## config.mk

```make
export PLATFORM = asap7
export DESIGN_NAME = apb_arbiter
export DESIGN_NICKNAME = d
export VERILOG_FILES = /design/src/rtl/apb_pkg.sv /design/src/rtl/apb_rr_arbiter.sv /design/src/rtl/apb_arbiter.sv
export SDC_FILE = /design/constraint.sdc
export NUM_CORES = 1
export LEC_CHECK = 0
export BUFFER_PORTS_ARGS = -buffer_cell BUFx4_ASAP7_75t_R
export CAP_MARGIN = 30
export CORE_ASPECT_RATIO = 1.25
export CORE_MARGIN = 3
export CORE_UTILIZATION = 37
export CORNER = BC
export CTS_CLUSTER_DIAMETER = 25
export CTS_CLUSTER_SIZE = 24
export DETAILED_ROUTE_END_ITERATION = 10
export PLACE_DENSITY = 0.63
export SLEW_MARGIN = 20
export SYNTH_ARGS = -nofsm -noshare
export SYNTH_HDL_FRONTEND = slang
export SYNTH_SLANG_ARGS = --single-unit
```

## constraint.sdc

```tcl
# times in ps, capacitances in fF
create_clock -name pclk -period 215 [get_ports pclk]
set_clock_uncertainty 15 [all_clocks]
set_input_delay 21.5 -clock pclk [delete_from_list [all_inputs] [get_ports pclk]]
set_output_delay 21.5 -clock pclk [all_outputs]
set_load 1 [all_outputs]
```

## src/rtl/apb_pkg.sv

```systemverilog
// ---------------------------------------------------------------------------
// apb_pkg
// Purpose : Shared types and constants for the two-requester APB arbiter.
//           Holds the master FSM state encoding, the fixed PPROT value and a
//           small helper that turns a requester index into a one-hot vector.
// Ports   : none (package)
// ---------------------------------------------------------------------------
package apb_pkg;

  // APB master transfer phases.
  typedef enum logic [1:0] {
    IDLE   = 2'd0,
    SETUP  = 2'd1,
    ACCESS = 2'd2
  } apb_state_t;

  // Normal, secure, data access.
  localparam logic [2:0] PPROT_DEFAULT = 3'b000;

  // Requester index (0/1) to one-hot per-requester strobe.
  function automatic logic [1:0] req_onehot(input logic idx);
    return idx ? 2'b10 : 2'b01;
  endfunction

endpackage

```

## src/rtl/apb_rr_arbiter.sv

```systemverilog
// ---------------------------------------------------------------------------
// apb_rr_arbiter
// Purpose : Two-way round-robin grant selection (purely combinational).
//           When both requesters are valid the one not granted last wins;
//           a lone valid requester always wins.
// Ports   : i_valid[1:0]  - per-requester request
//           i_last_grant  - index of the requester granted most recently
//           o_grant       - index of the requester to grant now
//                           (don't-care when no requester is valid)
// ---------------------------------------------------------------------------
module apb_rr_arbiter
  import apb_pkg::*;
(
  input  logic [1:0] i_valid,
  input  logic       i_last_grant,
  output logic       o_grant
);

  always_comb begin
    o_grant = 1'b0;
    if (i_valid == 2'b11) begin
      o_grant = ~i_last_grant;
    end else if (i_valid[1]) begin
      o_grant = 1'b1;
    end
  end

endmodule

```

## src/rtl/apb_arbiter.sv

```systemverilog
// ---------------------------------------------------------------------------
// apb_arbiter
// Purpose : Arbitrates two simple request/response clients onto one APB
//           master port. A request is accepted in IDLE (req_ready pulses
//           combinationally), then the FSM runs SETUP and ACCESS and returns
//           a one-cycle rsp_valid pulse to the granted requester.
// Build option:
//   APB_ARBITER_TIMEOUT_EN - when defined, an ACCESS phase that sees
//                            pready=0 for TIMEOUT_CYCLES cycles is aborted
//                            and answered with rsp_err=1, rsp_rdata=0.
// Ports   : pclk, preset (async, active high)
//           req_valid/req_ready/req_write [1:0], req_addr [2*ADDR_WIDTH],
//           req_wdata [2*DATA_WIDTH] - requester side, slice n = requester n
//           rsp_valid [1:0], rsp_rdata, rsp_err - shared response bus
//           psel, penable, pwrite, paddr, pwdata, pstrb, pprot,
//           pready, pslverr, prdata - APB master
// ---------------------------------------------------------------------------
module apb_arbiter
  import apb_pkg::*;
#(
  parameter int ADDR_WIDTH     = 3,
  parameter int DATA_WIDTH     = 8,
  parameter int TIMEOUT_CYCLES = 15
) (
  input  logic                    pclk,
  input  logic                    preset,
  // requester side
  input  logic [1:0]              req_valid,
  output logic [1:0]              req_ready,
  input  logic [1:0]              req_write,
  input  logic [2*ADDR_WIDTH-1:0] req_addr,
  input  logic [2*DATA_WIDTH-1:0] req_wdata,
  output logic [1:0]              rsp_valid,
  output logic [DATA_WIDTH-1:0]   rsp_rdata,
  output logic                    rsp_err,
  // APB master
  output logic                    psel,
  output logic                    penable,
  output logic                    pwrite,
  output logic [ADDR_WIDTH-1:0]   paddr,
  output logic [DATA_WIDTH-1:0]   pwdata,
  output logic [DATA_WIDTH/8-1:0] pstrb,
  output logic [2:0]              pprot,
  input  logic                    pready,
  input  logic                    pslverr,
  input  logic [DATA_WIDTH-1:0]   prdata
);

  // Reject configurations the byte-strobe output cannot represent.
  if ((DATA_WIDTH % 8) != 0 || DATA_WIDTH < 8 || TIMEOUT_CYCLES < 1) begin : g_cfg_check
    $error("apb_arbiter: DATA_WIDTH must be a multiple of 8, TIMEOUT_CYCLES >= 1");
  end

  apb_state_t              r_state;
  logic                    r_last_grant;   // also the owner of the transfer in flight
  logic                    r_psel;
  logic                    r_penable;
  logic                    r_pwrite;
  logic [ADDR_WIDTH-1:0]   r_paddr;
  logic [DATA_WIDTH-1:0]   r_pwdata;
  logic [1:0]              r_rsp_valid;
  logic [DATA_WIDTH-1:0]   r_rsp_rdata;
  logic                    r_rsp_err;

  logic                    w_grant;
  logic                    w_accept;
  logic                    w_sel_write;
  logic [ADDR_WIDTH-1:0]   w_sel_addr;
  logic [DATA_WIDTH-1:0]   w_sel_wdata;

`ifdef APB_ARBITER_TIMEOUT_EN
  localparam int TMO_W = $clog2(TIMEOUT_CYCLES + 1);
  localparam logic [TMO_W-1:0] TMO_LAST = TMO_W'(TIMEOUT_CYCLES - 1);
  logic [TMO_W-1:0]        r_tmo_cnt;
`endif

  apb_rr_arbiter u_rr (
    .i_valid      (req_valid),
    .i_last_grant (r_last_grant),
    .o_grant      (w_grant)
  );

  assign w_accept    = (r_state == IDLE) && (req_valid != 2'b00);
  assign w_sel_write = req_write[w_grant];
  assign w_sel_addr  = w_grant ? req_addr[2*ADDR_WIDTH-1:ADDR_WIDTH]
                               : req_addr[ADDR_WIDTH-1:0];
  assign w_sel_wdata = w_grant ? req_wdata[2*DATA_WIDTH-1:DATA_WIDTH]
                               : req_wdata[DATA_WIDTH-1:0];

  // Accept strobe is combinational so a requester sees acceptance in the
  // same cycle it is latched.
  assign req_ready = w_accept ? (req_onehot(w_grant) & req_valid) : 2'b00;

  always_ff @(posedge pclk or posedge preset) begin
    if (preset) begin
      r_state      <= IDLE;
      r_last_grant <= 1'b1;  // requester 0 wins the first contention
      r_psel       <= 1'b0;
      r_penable    <= 1'b0;
      r_pwrite     <= 1'b0;
      r_paddr      <= '0;
      r_pwdata     <= '0;
      r_rsp_valid  <= 2'b00;
      r_rsp_rdata  <= '0;
      r_rsp_err    <= 1'b0;
`ifdef APB_ARBITER_TIMEOUT_EN
      r_tmo_cnt    <= '0;
`endif
    end else begin
      r_rsp_valid <= 2'b00;  // response is a single-cycle pulse
      case (r_state)
        IDLE: begin
          if (w_accept) begin
            r_last_grant <= w_grant;
            r_pwrite     <= w_sel_write;
            r_paddr      <= w_sel_addr;
            r_pwdata     <= w_sel_wdata;
            r_psel       <= 1'b1;
            r_penable    <= 1'b0;
            r_state      <= SETUP;
          end
        end
        SETUP: begin
          r_penable <= 1'b1;
          r_state   <= ACCESS;
`ifdef APB_ARBITER_TIMEOUT_EN
          r_tmo_cnt <= '0;
`endif
        end
        ACCESS: begin
          if (pready) begin
            r_psel      <= 1'b0;
            r_penable   <= 1'b0;
            r_rsp_valid <= req_onehot(r_last_grant);
            r_rsp_rdata <= r_pwrite ? '0 : prdata;
            r_rsp_err   <= pslverr;
            r_state     <= IDLE;
          end
`ifdef APB_ARBITER_TIMEOUT_EN
          // This is the TIMEOUT_CYCLES-th stalled ACCESS cycle: give up.
          else if (r_tmo_cnt == TMO_LAST) begin
            r_psel      <= 1'b0;
            r_penable   <= 1'b0;
            r_rsp_valid <= req_onehot(r_last_grant);
            r_rsp_rdata <= '0;
            r_rsp_err   <= 1'b1;
            r_state     <= IDLE;
          end else begin
            r_tmo_cnt <= r_tmo_cnt + 1'b1;
          end
`endif
        end
        default: begin
          r_psel    <= 1'b0;
          r_penable <= 1'b0;
          r_state   <= IDLE;
        end
      endcase
    end
  end

  assign psel      = r_psel;
  assign penable   = r_penable;
  assign pwrite    = r_pwrite;
  assign paddr     = r_paddr;
  assign pwdata    = r_pwdata;
  assign pstrb     = '1;
  assign pprot     = PPROT_DEFAULT;
  assign rsp_valid = r_rsp_valid;
  assign rsp_rdata = r_rsp_rdata;
  assign rsp_err   = r_rsp_err;

endmodule

```

==> results.toml <==
[clock_network]
cts_sinks = 27
clk_latency_ps = 37
htree_levels = 1
cts_tree = "done"
clockBufferDepth = 2
clock-root-buffer = "BUFx2"
path_clk_slew_ps = 30
cts_buffers = 3

[power]
p_int_mw = 0.695
ir_drop_mv = 5.72
p_clk_frac = 0.078
p_sw_frac = 0.321
cellPowerDensity_nw_per_um2 = 32800
power_leakage_nw = 15.5
power.switching_mw = 0.328
p_total_mw = 1.02
pwr-share-seq = 0.352
pwr-share-comb = 0.570

[synth]
ys_seq_area_frac = 0.530
avgSynthCellArea_um2 = 0.139
syn_area_um2 = 19.3
syn-instance-count = 139
synthDistinctLibCells = 15
synth_top_area_frac = 0.530
synth_area_leaders = "DFFASRHQNx1, AO21x1, OA22x2, AND2x2, INVx1"
yosys.area.top_type = "DFFASRHQNx1"
yosysWarnings = 1
synth_seq_cells = 27

[routing]
drc = 0
dr.pass1.iters = 2
vias_per_cell = 5.18
initialDrtViolationCount = 60
ant_nets = 0
vias = 1673
routedWlPerCell_um = 1.90
wl_um = 614

[floorplanning]
row_count = 29
die_area_um2 = 175
io_pins = 69
start_util = 0.384
fp.dieW_um = 12.5
core_area_um2 = 50.3
die_h_um = 14.1

[sta]
slew_viol_final = 0
fin_crit_ps = 207
fin_hold_ws_ps = 1.90
relSlewSlack = 0.779
hold_violations = 0
rsz0062_at_grt = "false"
setup_tns_ps = 0
fin_crit_sh = 0.961
setup_viol = 0
worstMarginPinSlew_ps = 70.7
max_freq_mhz = 4840

[status]
status = "completed"

[grt]
grt_max_degree = 18
grt_pass1_vias = 1642
gr-total-overflow = 0
grt_first_pass_wirelength_um = 899
grt.total_usage = 0.0416

[finish]
final_cells = 323
syn_to_final_growth_pct = 61.9
layout-drive-gt1-share = 0.528
mostFrequentLayoutCells = "BUFx4, BUFx2, INVx1"
fill_cells = 283
fin_nets = 304
antenna_cells = 0
layout_commonest_cell = "BUFx4"
fin_util = 0.621

[min_path]
hp-class = "in -> reg"

[worst_setup_path]
crit_required_ps = 179
crit_slowest_cell = "DFFASRHQNx1"
critPathMaxFanout = 5
arrival_ps = 170
crit_top_cell = "AND2x2"
critPathMaxStageDelay_ps = 58
cp_cell_sequence = "AND2x2 > OAI21x1 > INVx2 > AND2x2 > BUFx4"
crit_path_end_kind = "primary output"
worst-setup-path-type = "reg -> out"
startpoint_type = "flip-flop"

[job]
maxCapViolCount = 0

[placed_design]
io_buffers = 64
dp_hpwl_um = 516
routabilityCongestion = 0.513
post-place-cells = 283
==> registers in the layout, indices dropped and copies added, names as in the netlist <==
| signal | count |
|---|---|
| rsp_valid | 2 |
| pwrite | 1 |
| paddr | 3 |
| rsp_err | 1 |
| pwdata | 8 |
| r_state | 2 |
| rsp_rdata | 8 |
| r_last_grant | 1 |
| psel | 1 |
==> kinds of logic after synthesis <==
family / after synthesis / synth area share
other: 2 / 0.00453
buffers and inverters: 41 / 0.112
AOI/OAI and AO/OA: 40 / 0.222
DFF: 27 / 0.530
and+or+nand+nor: 29 / 0.131
==> layer usage <==
metal | up-vias | wire length (um) | GRT usage
M7 | - | 0 | 0
M6 | 0 | 0 | 0
M5 | 2 | 48 | 0.0205
M4 | 34 | 144 | 0.0531
M3 | 113 | 252 | 0.0717
M2 | 866 | 168 | 0.0641
M1 | 658 | - | -
==> metrics by stage <==
step / cell area [um^2] / setup WS, ps
floorplan: 20.6 / 51.7
global placement: 28.3 / 46.9
detailed placement: 28.3 / 44.5
CTS: 30.5 / 2.37
global route: 31.2 / 1.99
finish: 31.2 / 8.33
==> synthesized netlist by cell type <==
master       instances
OA22x2              12
BUFx2                7
OR3x1                1
AO21x1              24
DFFASRHQNx1         27
AND2x2              16
INVx1               29
BUFx3                3
TIELOx1              1
OA21x2               2
OR2x2                1
OAI21x1              2
INVx2                2
TIEHIx1              1
AND3x1              11
==> path summary, 6_finish.rpt <==
kind	startpoint	end	slack [ps]	cells after the start
worst max register to register	r_state[1]$_DFFE_PP0P_	pwdata[5]$_DFFE_PP0P_	28	6
worst min-delay path	req_write[1]	pwrite$_DFFE_PP0P_	2	3
worst min register to register	rsp_rdata[4]$_DFFE_PP0P_	rsp_rdata[4]$_DFFE_PP0P_	33	2
max in group asynchronous	preset	pwdata[2]$_DFFE_PP0P_	117	5
min in group asynchronous	preset	rsp_valid[1]$_DFF_PP0_	7	4
worst max-delay path	r_state[1]$_DFFE_PP0P_	req_ready[1]	8	5
==> worst max-delay path, delay by kind of cell, from the launching register on <==
family	cells	cell delay, ps
buffers and inverters	2	25
AO/OA/AOI/OAI	1	9
flip-flops	1	58
AND/OR/NAND/NOR	2	41
==> cell type report <==
| class | instances | area, um^2 | share of cell area |
|---|---|---|---|
| clock buffers | 4 | 0.292 | 0.00933 |
| multi-input cells | 69 | 6.82 | 0.218 |
| flip-flops and latches | 27 | 10.2 | 0.328 |
| well taps | 58 | 1.69 | 0.0541 |
| tie cells | 31 | 1.36 | 0.0434 |
| inverters | 31 | 1.39 | 0.0443 |
| repair buffers | 103 | 9.46 | 0.303 |
==> repair_timing <==
| item | CTS | global route |
|---|---|---|
| endpoints found under the hold margin | 27 | 5 |
| setup buffers | 0 | 3 |
| endpoints found under the setup margin | 0 | 1 |
| resized for setup | 0 | 0 |
| hold buffers | 26 | 7 |
==> power groups by stage <==
stage	Sequential, mW	Clock, mW	Combinational [mW]
after global routing	0.366	0.0866	0.616
after CTS	0.362	0.0820	0.576
after floorplan	0.355	0	0.324
after detailed placement	0.368	0	0.531
final	0.361	0.0794	0.584
after global placement	0.366	0	0.525
(Power assumes the default switching activity.)
